## config.mk

```make
export PLATFORM = asap7
export DESIGN_NAME = transition_counter_ctrl_flat
export DESIGN_NICKNAME = d
export VERILOG_FILES = /design/src/rtl/tcc_pkg.sv /design/src/rtl/transition_counter_ctrl_if.sv /design/src/rtl/tcc_hold_timer.sv /design/src/rtl/transition_counter_ctrl.sv /design/src/flat_wrapper.sv
export SDC_FILE = /design/constraint.sdc
export NUM_CORES = 1
export LEC_CHECK = 0
export BUFFER_PORTS_ARGS = -buffer_cell BUFx3_ASAP7_75t_R
export CAP_MARGIN = 20
export CORE_AREA = 1 1 5.1 5.3
export CORNER = BC
export CTS_BUF_LIST = BUFx2_ASAP7_75t_R
export DETAILED_ROUTE_END_ITERATION = 12
export DIE_AREA = 0 0 6.1 6.3
export GPL_TIMING_DRIVEN = 0
export PLACE_DENSITY = 0.78
export SYNTH_ARGS = -nofsm -noshare
export SYNTH_HDL_FRONTEND = slang
export SYNTH_SLANG_ARGS = --single-unit
```

## constraint.sdc

```tcl
# times in ps, capacitances in fF
create_clock -name SC_upTRANSITIONCOUNTER_CLOCK_50 -period 460 [get_ports SC_upTRANSITIONCOUNTER_CLOCK_50]
set_clock_uncertainty 20 [all_clocks]
set_input_delay 92 -clock SC_upTRANSITIONCOUNTER_CLOCK_50 [delete_from_list [all_inputs] [get_ports SC_upTRANSITIONCOUNTER_CLOCK_50]]
set_output_delay 92 -clock SC_upTRANSITIONCOUNTER_CLOCK_50 [all_outputs]
set_load 2 [all_outputs]
```

## src/rtl/tcc_pkg.sv

```systemverilog
// Shared types and constants for the up-transition counter sequencer.
`default_nettype none

package tcc_pkg;

  localparam int COUNT_W        = 4;
  localparam int LEVEL_MAX_DEF  = 15;
  localparam int HOLD_TICKS_DEF = 4;

  typedef enum logic [2:0] {
    ST_IDLE   = 3'd0,
    ST_CLEAR  = 3'd1,
    ST_UP     = 3'd2,
    ST_SETTLE = 3'd3,
    ST_HOLD   = 3'd4,
    ST_ACK    = 3'd5
  } tcc_state_e;

endpackage

`default_nettype wire

```

## src/rtl/transition_counter_ctrl_if.sv

```systemverilog
// Request/strobe bundle between game logic, the sequencer and the level counter.
`default_nettype none

interface transition_counter_ctrl_if;
  import tcc_pkg::*;

  logic               level_req_i;
  logic               restart_req_i;
  logic               tick_i;
  logic [COUNT_W-1:0] count_i;
  logic               upcount_InLow_o;
  logic               clear_InLow_o;
  logic               busy_o;
  logic               ack_o;
  logic               transition_active_o;
  logic               max_level_o;

  modport slave (
    input  level_req_i, restart_req_i, tick_i, count_i,
    output upcount_InLow_o, clear_InLow_o, busy_o, ack_o,
           transition_active_o, max_level_o
  );

  modport master (
    output level_req_i, restart_req_i, tick_i, count_i,
    input  upcount_InLow_o, clear_InLow_o, busy_o, ack_o,
           transition_active_o, max_level_o
  );

endinterface

`default_nettype wire

```

## src/rtl/tcc_hold_timer.sv

```systemverilog
// Frame-tick counter for the transition window; o_done fires on the last tick.
`default_nettype none

module tcc_hold_timer #(
  parameter int HOLD_TICKS = 4
) (
  input  wire logic SC_upTRANSITIONCOUNTER_CLOCK_50,
  input  wire logic SC_upTRANSITIONCOUNTER_RESET_InHigh,
  input  wire logic i_load,
  input  wire logic i_tick,
  output logic      o_done
);

  localparam int c_cnt_w = (HOLD_TICKS > 1) ? $clog2(HOLD_TICKS) : 1;
  localparam logic [c_cnt_w-1:0] c_term =
    (HOLD_TICKS > 0) ? c_cnt_w'(HOLD_TICKS - 1) : '0;

  logic [c_cnt_w-1:0] r_cnt;

  always_ff @(posedge SC_upTRANSITIONCOUNTER_CLOCK_50 or posedge SC_upTRANSITIONCOUNTER_RESET_InHigh) begin
    if (SC_upTRANSITIONCOUNTER_RESET_InHigh) begin
      r_cnt <= '0;
    end else if (i_load) begin
      r_cnt <= '0;
    end else if (i_tick) begin
      r_cnt <= r_cnt + 1'b1;
    end
  end

  assign o_done = i_tick && (r_cnt == c_term);

endmodule

`default_nettype wire

```

## src/rtl/transition_counter_ctrl.sv

```systemverilog
// Arbitrates restart/level requests into one-cycle active-low counter strobes.
// Optional transition window enabled by `define TRANSITION_HOLD_EN.
`default_nettype none

module transition_counter_ctrl
  import tcc_pkg::*;
#(
  parameter int LEVEL_MAX  = LEVEL_MAX_DEF,
  parameter int HOLD_TICKS = HOLD_TICKS_DEF
) (
  input  wire logic                SC_upTRANSITIONCOUNTER_CLOCK_50,
  input  wire logic                SC_upTRANSITIONCOUNTER_RESET_InHigh,
  transition_counter_ctrl_if.slave bus
);

  localparam logic [COUNT_W-1:0] c_level_max = COUNT_W'(LEVEL_MAX);

  tcc_state_e r_state;
  logic       r_upcount_n;
  logic       r_clear_n;
  logic       r_busy;
  logic       r_ack;
  logic       r_max_level;
  logic       r_arm_restart;
  logic       r_arm_level;
  logic       r_svc_restart;
  logic       w_hold_done;

`ifdef TRANSITION_HOLD_EN
  logic r_trans_active;

  tcc_hold_timer #(
    .HOLD_TICKS (HOLD_TICKS)
  ) u_hold_timer (
    .SC_upTRANSITIONCOUNTER_CLOCK_50     (SC_upTRANSITIONCOUNTER_CLOCK_50),
    .SC_upTRANSITIONCOUNTER_RESET_InHigh (SC_upTRANSITIONCOUNTER_RESET_InHigh),
    .i_load                              (r_state == ST_SETTLE),
    .i_tick                              ((r_state == ST_HOLD) && bus.tick_i),
    .o_done                              (w_hold_done)
  );

  assign bus.transition_active_o = r_trans_active;
`else
  wire w_unused_tick = &{1'b0, bus.tick_i};

  assign w_hold_done             = 1'b0;
  assign bus.transition_active_o = 1'b0;
`endif

  always_ff @(posedge SC_upTRANSITIONCOUNTER_CLOCK_50 or posedge SC_upTRANSITIONCOUNTER_RESET_InHigh) begin
    if (SC_upTRANSITIONCOUNTER_RESET_InHigh) begin
      r_state       <= ST_IDLE;
      r_upcount_n   <= 1'b1;
      r_clear_n     <= 1'b1;
      r_busy        <= 1'b0;
      r_ack         <= 1'b0;
      r_max_level   <= 1'b0;
      r_arm_restart <= 1'b1;
      r_arm_level   <= 1'b1;
      r_svc_restart <= 1'b0;
`ifdef TRANSITION_HOLD_EN
      r_trans_active <= 1'b0;
`endif
    end else begin
      r_upcount_n <= 1'b1;
      r_clear_n   <= 1'b1;
      r_ack       <= 1'b0;

      // A requester re-arms only after being seen low; the ACK branch below overrides.
      if (!bus.restart_req_i) r_arm_restart <= 1'b1;
      if (!bus.level_req_i)   r_arm_level   <= 1'b1;

      case (r_state)
        ST_IDLE: begin
          if (bus.restart_req_i && r_arm_restart) begin
            r_state       <= ST_CLEAR;
            r_clear_n     <= 1'b0;
            r_busy        <= 1'b1;
            r_svc_restart <= 1'b1;
          end else if (bus.level_req_i && r_arm_level) begin
            r_busy        <= 1'b1;
            r_svc_restart <= 1'b0;
            if (bus.count_i == c_level_max) begin
              r_max_level <= 1'b1;
              r_state     <= ST_ACK;
              r_ack       <= 1'b1;
            end else begin
              r_state     <= ST_UP;
              r_upcount_n <= 1'b0;
            end
          end
        end

        ST_CLEAR: begin
          r_max_level <= 1'b0;
          r_state     <= ST_SETTLE;
        end

        ST_UP: begin
          r_state <= ST_SETTLE;
        end

        ST_SETTLE: begin
`ifdef TRANSITION_HOLD_EN
          if (HOLD_TICKS > 0) begin
            r_state        <= ST_HOLD;
            r_trans_active <= 1'b1;
          end else begin
            r_state <= ST_ACK;
            r_ack   <= 1'b1;
          end
`else
          r_state <= ST_ACK;
          r_ack   <= 1'b1;
`endif
        end

`ifdef TRANSITION_HOLD_EN
        ST_HOLD: begin
          if (w_hold_done) begin
            r_trans_active <= 1'b0;
            r_state        <= ST_ACK;
            r_ack          <= 1'b1;
          end
        end
`endif

        ST_ACK: begin
          r_state <= ST_IDLE;
          r_busy  <= 1'b0;
          if (r_svc_restart) r_arm_restart <= 1'b0;
          else               r_arm_level   <= 1'b0;
        end

        default: begin
          r_state <= ST_IDLE;
          r_busy  <= 1'b0;
`ifdef TRANSITION_HOLD_EN
          r_trans_active <= 1'b0;
`endif
        end
      endcase
    end
  end

  assign bus.upcount_InLow_o = r_upcount_n;
  assign bus.clear_InLow_o   = r_clear_n;
  assign bus.busy_o          = r_busy;
  assign bus.ack_o           = r_ack;
  assign bus.max_level_o     = r_max_level;

endmodule

`default_nettype wire

```

## src/flat_wrapper.sv

```systemverilog
// flat-port wrapper written by rule: the top's interface ports become plain ports
module transition_counter_ctrl_flat import tcc_pkg::*;
#(
  parameter int LEVEL_MAX  = LEVEL_MAX_DEF,
  parameter int HOLD_TICKS = HOLD_TICKS_DEF
)
  (SC_upTRANSITIONCOUNTER_CLOCK_50, SC_upTRANSITIONCOUNTER_RESET_InHigh, bus_level_req_i, bus_restart_req_i, bus_tick_i, bus_count_i, bus_upcount_InLow_o, bus_clear_InLow_o, bus_busy_o, bus_ack_o, bus_transition_active_o, bus_max_level_o);
  transition_counter_ctrl_if bus_i ();
  input  wire logic SC_upTRANSITIONCOUNTER_CLOCK_50;
  input  wire logic SC_upTRANSITIONCOUNTER_RESET_InHigh;
  input wire logic [$bits(bus_i.level_req_i)-1:0] bus_level_req_i;
  input wire logic [$bits(bus_i.restart_req_i)-1:0] bus_restart_req_i;
  input wire logic [$bits(bus_i.tick_i)-1:0] bus_tick_i;
  input wire logic [$bits(bus_i.count_i)-1:0] bus_count_i;
  output wire logic [$bits(bus_i.upcount_InLow_o)-1:0] bus_upcount_InLow_o;
  output wire logic [$bits(bus_i.clear_InLow_o)-1:0] bus_clear_InLow_o;
  output wire logic [$bits(bus_i.busy_o)-1:0] bus_busy_o;
  output wire logic [$bits(bus_i.ack_o)-1:0] bus_ack_o;
  output wire logic [$bits(bus_i.transition_active_o)-1:0] bus_transition_active_o;
  output wire logic [$bits(bus_i.max_level_o)-1:0] bus_max_level_o;
  assign bus_i.level_req_i = bus_level_req_i;
  assign bus_i.restart_req_i = bus_restart_req_i;
  assign bus_i.tick_i = bus_tick_i;
  assign bus_i.count_i = bus_count_i;
  assign bus_upcount_InLow_o = bus_i.upcount_InLow_o;
  assign bus_clear_InLow_o = bus_i.clear_InLow_o;
  assign bus_busy_o = bus_i.busy_o;
  assign bus_ack_o = bus_i.ack_o;
  assign bus_transition_active_o = bus_i.transition_active_o;
  assign bus_max_level_o = bus_i.max_level_o;
  transition_counter_ctrl #(.LEVEL_MAX(LEVEL_MAX), .HOLD_TICKS(HOLD_TICKS)) u_core (.SC_upTRANSITIONCOUNTER_CLOCK_50(SC_upTRANSITIONCOUNTER_CLOCK_50), .SC_upTRANSITIONCOUNTER_RESET_InHigh(SC_upTRANSITIONCOUNTER_RESET_InHigh), .bus(bus_i));
endmodule
```

# Word-level counts from Yosys, hierarchy flattened
# Cells that the tools add are included.
# totals
ff_bits	11
input_bits	9
out_inout_bits	6
word_cells	57
# classes
n_eq_ne	9
n_mux	28
bitwise_logic	1
n_reduce_logical	10
# op_table
cell	count
2-to-1 mux 1 bit	21
2-to-1 mux 3 bit	3
case mux 3 bit (3 select lines)	1
== test 3 x 2 -> 1 bit, second input constant	2
case mux 1 bit (2 select lines)	3
== test 4 bit, second input constant	1
!= test 2 x 1 -> 1 bit, second input constant	2
AND reduction 2 bit	2
AND reduction 4 bit	1
nonzero test 2 bit	2
== test 3 x 1 -> 1 bit, second input constant	1
== test 3 bit, second input constant	1
logical NOT 3 bit	1
!= test 3 x 1 -> 1 bit, second input constant	1
OR reduction 3 bit	1
logical AND 1 bit	2
!= test 2 bit, second input constant	1
OR reduction 2 bit	1
NOT 1 bit	1

# Logic depth before layout (Yosys ltp)
# logic_depth
depth_word	5
mapped_depth	4
ltp_nobuf	4

# Least setup slack after synthesis
# OpenSTA, ideal clock, no wires.
# synth_timing
kind	input -> register
from	input port bus_count_i[2]
to	register u_core.r_ack, in the netlist u_core.bus.ack_o
setup_time_ps	14.7
arrival_ps	168.2
slack_ps	257.1
stages	3
n_path_buf	0
path_cell_list	AND4x1 AND5x1 OA21x2
# synth_via
elab_chain_cells	5
# synth_rtl
element	line_no	rtl
start: declaration	flat_wrapper.sv:14	input wire logic [$bits(bus_i.count_i)-1:0] bus_count_i;
== test 4 bit	transition_counter_ctrl.sv:83	if (bus.count_i == c_level_max) begin
2-to-1 mux 1 bit	transition_counter_ctrl.sv:83	
2-to-1 mux 1 bit	transition_counter_ctrl.sv:80	end else if (bus.level_req_i && r_arm_level) begin
2-to-1 mux 1 bit	transition_counter_ctrl.sv:75	if (bus.restart_req_i && r_arm_restart) begin
case mux 1 bit (2 select lines)	transition_counter_ctrl.sv:73	case (r_state)
end signal: assignment	transition_counter_ctrl.sv:67	r_ack <= 1'b0;
end signal: assignment	transition_counter_ctrl.sv:86	r_ack <= 1'b1;
end signal: assignment	transition_counter_ctrl.sv:114	r_ack <= 1'b1;
end: declaration	transition_counter_ctrl.sv:22	logic r_ack;
# No other way between the ends.
# A chain may end at the register's enable or synchronous reset.

# Final worst setup path
# layout_timing
from	register u_core.r_max_level, in the netlist u_core.bus.max_level_o
to	output port bus_max_level_o
# layout_lines
element	line_no	rtl
start: declaration	transition_counter_ctrl.sv:23	logic r_max_level;
start signal: assignment	transition_counter_ctrl.sv:57	r_max_level <= 1'b0;
start signal: assignment	transition_counter_ctrl.sv:84	r_max_level <= 1'b1;
start signal: assignment	transition_counter_ctrl.sv:95	r_max_level <= 1'b0;
end: declaration	flat_wrapper.sv:20	output wire logic [$bits(bus_i.max_level_o)-1:0] bus_max_level_o;
# No word-level cell between the ends.

==> flow_summary.html <==
<table>
<tr><th>Metric</th><th>Value</th></tr>
<tr><th colspan="2">Status</th></tr>
<tr><td>Outcome</td><td>completed</td></tr>
<tr><th colspan="2">Power and ir drop</th></tr>
<tr><td>Overall Power</td><td>about 0.15 mW</td></tr>
<tr><td>Share of total power in sequential cells</td><td>a little over two fifths</td></tr>
<tr><td>Switching Share</td><td>36.3%</td></tr>
<tr><td>Part of the power in the clock network</td><td>15.1%</td></tr>
<tr><td>Cell leakage power</td><td>roughly 5.0 nW</td></tr>
<tr><td>Internal</td><td>0.0933 mW</td></tr>
<tr><td>Proportion of power drawn by combinational gates</td><td>a little over two fifths</td></tr>
<tr><td>Power density normalized to cell area</td><td>14000 mW/mm^2</td></tr>
<tr><td>Worst voltage drop across the vdd grid</td><td>2.82 mV</td></tr>
<tr><td>Switching power of the nets</td><td>between 0.05 and 0.06 mW</td></tr>
<tr><th colspan="2">Logic synthesis</th></tr>
<tr><td>Biggest area contributors in the synthesized netlist</td><td>DFFASRHQNx1_ASAP7_75t_R (54%), INVx1_ASAP7_75t_R (7.9%), OA21x2_ASAP7_75t_R (6.6%)</td></tr>
<tr><td>Cell with the most instances after synthesis</td><td>INVx1_ASAP7_75t_R</td></tr>
<tr><td>Post-synthesis instance area</td><td>around 7.8 sq um</td></tr>
<tr><td>Count of synthesis-stage warnings from yosys</td><td>1</td></tr>
<tr><td>Number of synthesized register bits</td><td>11</td></tr>
<tr><td>Predominant post-synthesis flop cell</td><td>DFFASRHQNx1_ASAP7_75t_R</td></tr>
<tr><td>Synth area leader</td><td>DFFASRHQNx1_ASAP7_75t_R</td></tr>
<tr><td>Fraction of the yosys area taken by sequential cells</td><td>53.6%</td></tr>
<tr><td>Fraction of registers with async set or reset after synthesis</td><td>100%</td></tr>
<tr><td>Instance count of the mapped netlist</td><td>56</td></tr>
<tr><td>Top post-synthesis cells by count</td><td>INVx1_ASAP7_75t_R (14), DFFASRHQNx1_ASAP7_75t_R (11), OA21x2_ASAP7_75t_R (5)</td></tr>
<tr><td>Number of different library cells in the post-synthesis netlist</td><td>21</td></tr>
<tr><td>Post-Synthesis Mean Instance Area</td><td>0.139 sq um</td></tr>
<tr><td>Top-area cell type share of the netlist area</td><td>a little over half</td></tr>
<tr><th colspan="2">Critical path</th></tr>
<tr><td>Reg2Reg Launch Point</td><td>u_core.r_arm_level$_DFF_PP1_</td></tr>
<tr><td>Critical setup path kind</td><td>reg -&gt; out</td></tr>
<tr><td>Data arrival, critical path</td><td>between 90 and 100 ps</td></tr>
<tr><td>Cell-by-cell trace of the critical path</td><td>INVx1 &gt; BUFx3</td></tr>
<tr><td>Logic depth of the worst register-to-register path</td><td>4</td></tr>
<tr><td>CP Data Required Time</td><td>roughly 350 ps</td></tr>
<tr><td>Highest net fanout along the worst path</td><td>2</td></tr>
<tr><td>Cell at the slowest stage of the critical path</td><td>DFFASRHQNx1_ASAP7_75t_R</td></tr>
<tr><td>Setup slack, reg-to-reg</td><td>roughly 300 ps</td></tr>
<tr><td>Endpoint of the worst register-to-register path</td><td>u_core.r_state[2]$_DFFE_PP0P_</td></tr>
<tr><td>Max stage delay on crit path</td><td>41 ps</td></tr>
<tr><td>Startpoint class of the critical path</td><td>register</td></tr>
<tr><td>Worst setup EP type</td><td>output pin</td></tr>
<tr><th colspan="2">Detailed routing</th></tr>
<tr><td>Final wirelength</td><td>122 um</td></tr>
<tr><td>Number of nets with antenna violations after detailed routing</td><td>0</td></tr>
<tr><td>Count of TritonRoute iterations in the first routing pass</td><td>2</td></tr>
<tr><td>Routed len/inst</td><td>1.09 um</td></tr>
<tr><td>Detailed-route vias per instance</td><td>4.93</td></tr>
<tr><td>Remaining routing DRC violations</td><td>0</td></tr>
<tr><td>Count of vias placed by the detailed router</td><td>552</td></tr>
<tr><td>Starting DRT DRC Count</td><td>7</td></tr>
<tr><th colspan="2">Place</th></tr>
<tr><td>Placed wire-length estimate</td><td>103 um</td></tr>
<tr><td>Number of input and output port buffers inserted</td><td>12</td></tr>
<tr><td>Routability-driven placement congestion ratio</td><td>about 0.47</td></tr>
<tr><td>Cell area after placement</td><td>just over 10 sq um</td></tr>
<tr><th colspan="2">CTS</th></tr>
<tr><td>Post-CTS Hold Buffers</td><td>0</td></tr>
<tr><td>Worst-path clk slew</td><td>16 ps</td></tr>
<tr><td>Count of buffers added by post-CTS timing repair for setup</td><td>0</td></tr>
<tr><td>Total clock buffers created by CTS</td><td>3</td></tr>
<tr><td>Maximum number of buffers from clock root to sink</td><td>2</td></tr>
<tr><td>Sinks on Clock Net</td><td>11</td></tr>
<tr><td>CTS H-tree lvls</td><td>1</td></tr>
<tr><td>Buffer cell driving the clock tree root</td><td>BUFx2_ASAP7_75t_R</td></tr>
<tr><td>CTS resizes</td><td>0</td></tr>
<tr><td>CTS tree</td><td>built</td></tr>
<tr><td>Clock latency on the worst-skew pair</td><td>a little under 30 ps</td></tr>
<tr><th colspan="2">Layout</th></tr>
<tr><td>Number of antenna diodes</td><td>0</td></tr>
<tr><td>Nets@finish</td><td>92</td></tr>
<tr><td>Final instance area</td><td>10.4 sq um</td></tr>
<tr><td>Fraction of layout cells with a size suffix above 1</td><td>32.9%</td></tr>
<tr><td>Area grow syn2layout</td><td>33.9%</td></tr>
<tr><th colspan="2">Timing</th></tr>
<tr><td>Unrepaired setup endpoints after global routing</td><td>no</td></tr>
<tr><td>Rel. slew slack</td><td>76.6%</td></tr>
<tr><td>Maximum operating frequency</td><td>approximately 4800 MHz</td></tr>
<tr><td>Slew of the pin with the lowest slew margin</td><td>~75 ps</td></tr>
<tr><td>Final critical-path required period</td><td>209 ps</td></tr>
<tr><td>Number of setup violations in the final report</td><td>0</td></tr>
<tr><td>Final Slew Violations</td><td>0</td></tr>
<tr><td>Period utilisation layout</td><td>45.4%</td></tr>
<tr><td>Final hold violation count</td><td>0</td></tr>
<tr><td>Post-Route Setup TNS</td><td>0 ps</td></tr>
<tr><th colspan="2">Global route</th></tr>
<tr><td>Maximum number of pins on one net before global-route repair</td><td>12</td></tr>
<tr><td>GR Overflow Total</td><td>0</td></tr>
<tr><td>Global-route wire length before repair</td><td>217 um</td></tr>
<tr><td>Tot GR Track Use</td><td>4.56%</td></tr>
<tr><td>Vias in the first global route</td><td>546</td></tr>
<tr><th colspan="2">Min path</th></tr>
<tr><td>Cell count of the worst hold path</td><td>1</td></tr>
<tr><td>WHS Endpoint</td><td>u_core.r_arm_level$_DFF_PP1_</td></tr>
<tr><td>Startpoint of the most critical hold path</td><td>u_core.r_arm_level$_DFF_PP1_</td></tr>
<tr><td>Tightest Hold Check Type</td><td>reg -&gt; reg</td></tr>
<tr><th colspan="2">Floorplanning</th></tr>
<tr><td>Die Span Y</td><td>between 6 and 7 um</td></tr>
<tr><td>Die area</td><td>between 30 and 40 sq um</td></tr>
<tr><td>Num rows</td><td>15</td></tr>
<tr><td>Starting utilization of the core area</td><td>47.5%</td></tr>
<tr><td>Area of the core region</td><td>16.4 sq um</td></tr>
<tr><td>Die boundary width</td><td>6.10 um</td></tr>
<tr><td>Top-Level Pins</td><td>15</td></tr>
<tr><th colspan="2">Run</th></tr>
<tr><td>Max-cap check violation count</td><td>0</td></tr>
</table>
-- critical path, delay by kind of cell (launching register included) --
family	cells	cell delay [ps]
flip-flops	1	41
buffers and inverters	2	26
-- worst max path at each step --
stage                                                  start  cells after the start                             to
after global routing      u_core.bus.max_level_o$_DFFE_PP0P_                      2                bus_max_level_o
final                     u_core.bus.max_level_o$_DFFE_PP0P_                      2                bus_max_level_o
after floorplan                               bus_count_i[2]                      3     u_core.bus.ack_o$_DFF_PP0_
after global placement                        bus_count_i[2]                      4     u_core.bus.ack_o$_DFF_PP0_
after detailed placement                      bus_count_i[2]                      4  u_core.r_state[2]$_DFFE_PP0P_
after CTS                 u_core.bus.max_level_o$_DFFE_PP0P_                      2                bus_max_level_o
-- area by class of cell --
cell class,count,area [sq um]
Multi-Input combinational cell,27,2.76
Sequential cell,11,4.17
Clock inverter,1,0.0583
Fill cell,95,5.98
Buffer,2,0.160
Clock buffer,3,0.219
Tap cell,30,0.875
Tie cell,12,0.525
Timing Repair Buffer,12,1.05
Inverter,14,0.612
-- per-stage QoR --
stage	instances	hold slack, ps	utilization, %	worst slack (ps)
after global routing	112	21.2	63.6	245
after floorplan	66	18.1	-	257
after detailed placement	108	19.8	61.9	245
final	112	19.7	63.6	251
after global placement	108	19.1	61.9	245
after CTS	112	19.9	63.6	249
-- cell families (layout without fill, tap and decap cells) --
logic type / Yosys count / after routing / synth area share [%]
AND/OR/NAND/NOR: 17 / 17 / 21.5
buffers and inverters: 16 / 32 / 9.93
flip-flops: 11 / 11 / 53.6
AO/OA/AOI/OAI: 10 / 10 / 13.9
other: 2 / 12 / 1.12
-- flip-flops by register name, summed over array words and instances (netlist names) --
signal and flops:
u_core.r_state 3, u_core.bus.ack_o 1, u_core.bus.busy_o 1, u_core.bus.clear_InLow_o 1, u_core.bus.max_level_o 1, u_core.bus.upcount_InLow_o 1, u_core.r_arm_level 1, u_core.r_arm_restart 1
u_core.r_svc_restart 1
-- routing by layer --
layer	routed length, um	track usage (%)
M7	0	0
M6	0	0
M5	5	3.16
M4	16	2.52
M3	60	8.62
M2	40	8.24
-- cell usage in the layout (no fill, tap or decap), types with 2 or more instances in the layout --
cell                     netlist  layout
INVx1_ASAP7_75t_R             14      14
BUFx3_ASAP7_75t_R              1      13
DFFASRHQNx1_ASAP7_75t_R       11      11
TIEHIx1_ASAP7_75t_R            1      11
OA21x2_ASAP7_75t_R             5       5
BUFx2_ASAP7_75t_R              1       4
AND4x1_ASAP7_75t_R             3       3
AND2x2_ASAP7_75t_R             2       2
NAND2x1_ASAP7_75t_R            2       2
AND5x1_ASAP7_75t_R             2       2
AND3x1_ASAP7_75t_R             2       2
AO21x1_ASAP7_75t_R             2       2
NOR2x1_ASAP7_75t_R             2       2
-- power groups by stage --
stage / clock (mW) / sequential [mW] / combinational [mW]
floorplan: 0 / 0.0630 / 0.0493
global placement: 0 / 0.0640 / 0.0604
detailed placement: 0 / 0.0644 / 0.0610
CTS: 0.0226 / 0.0634 / 0.0612
global route: 0.0238 / 0.0644 / 0.0639
finish: 0.0221 / 0.0634 / 0.0609
Note: power is estimated with default switching activity, not from simulation.
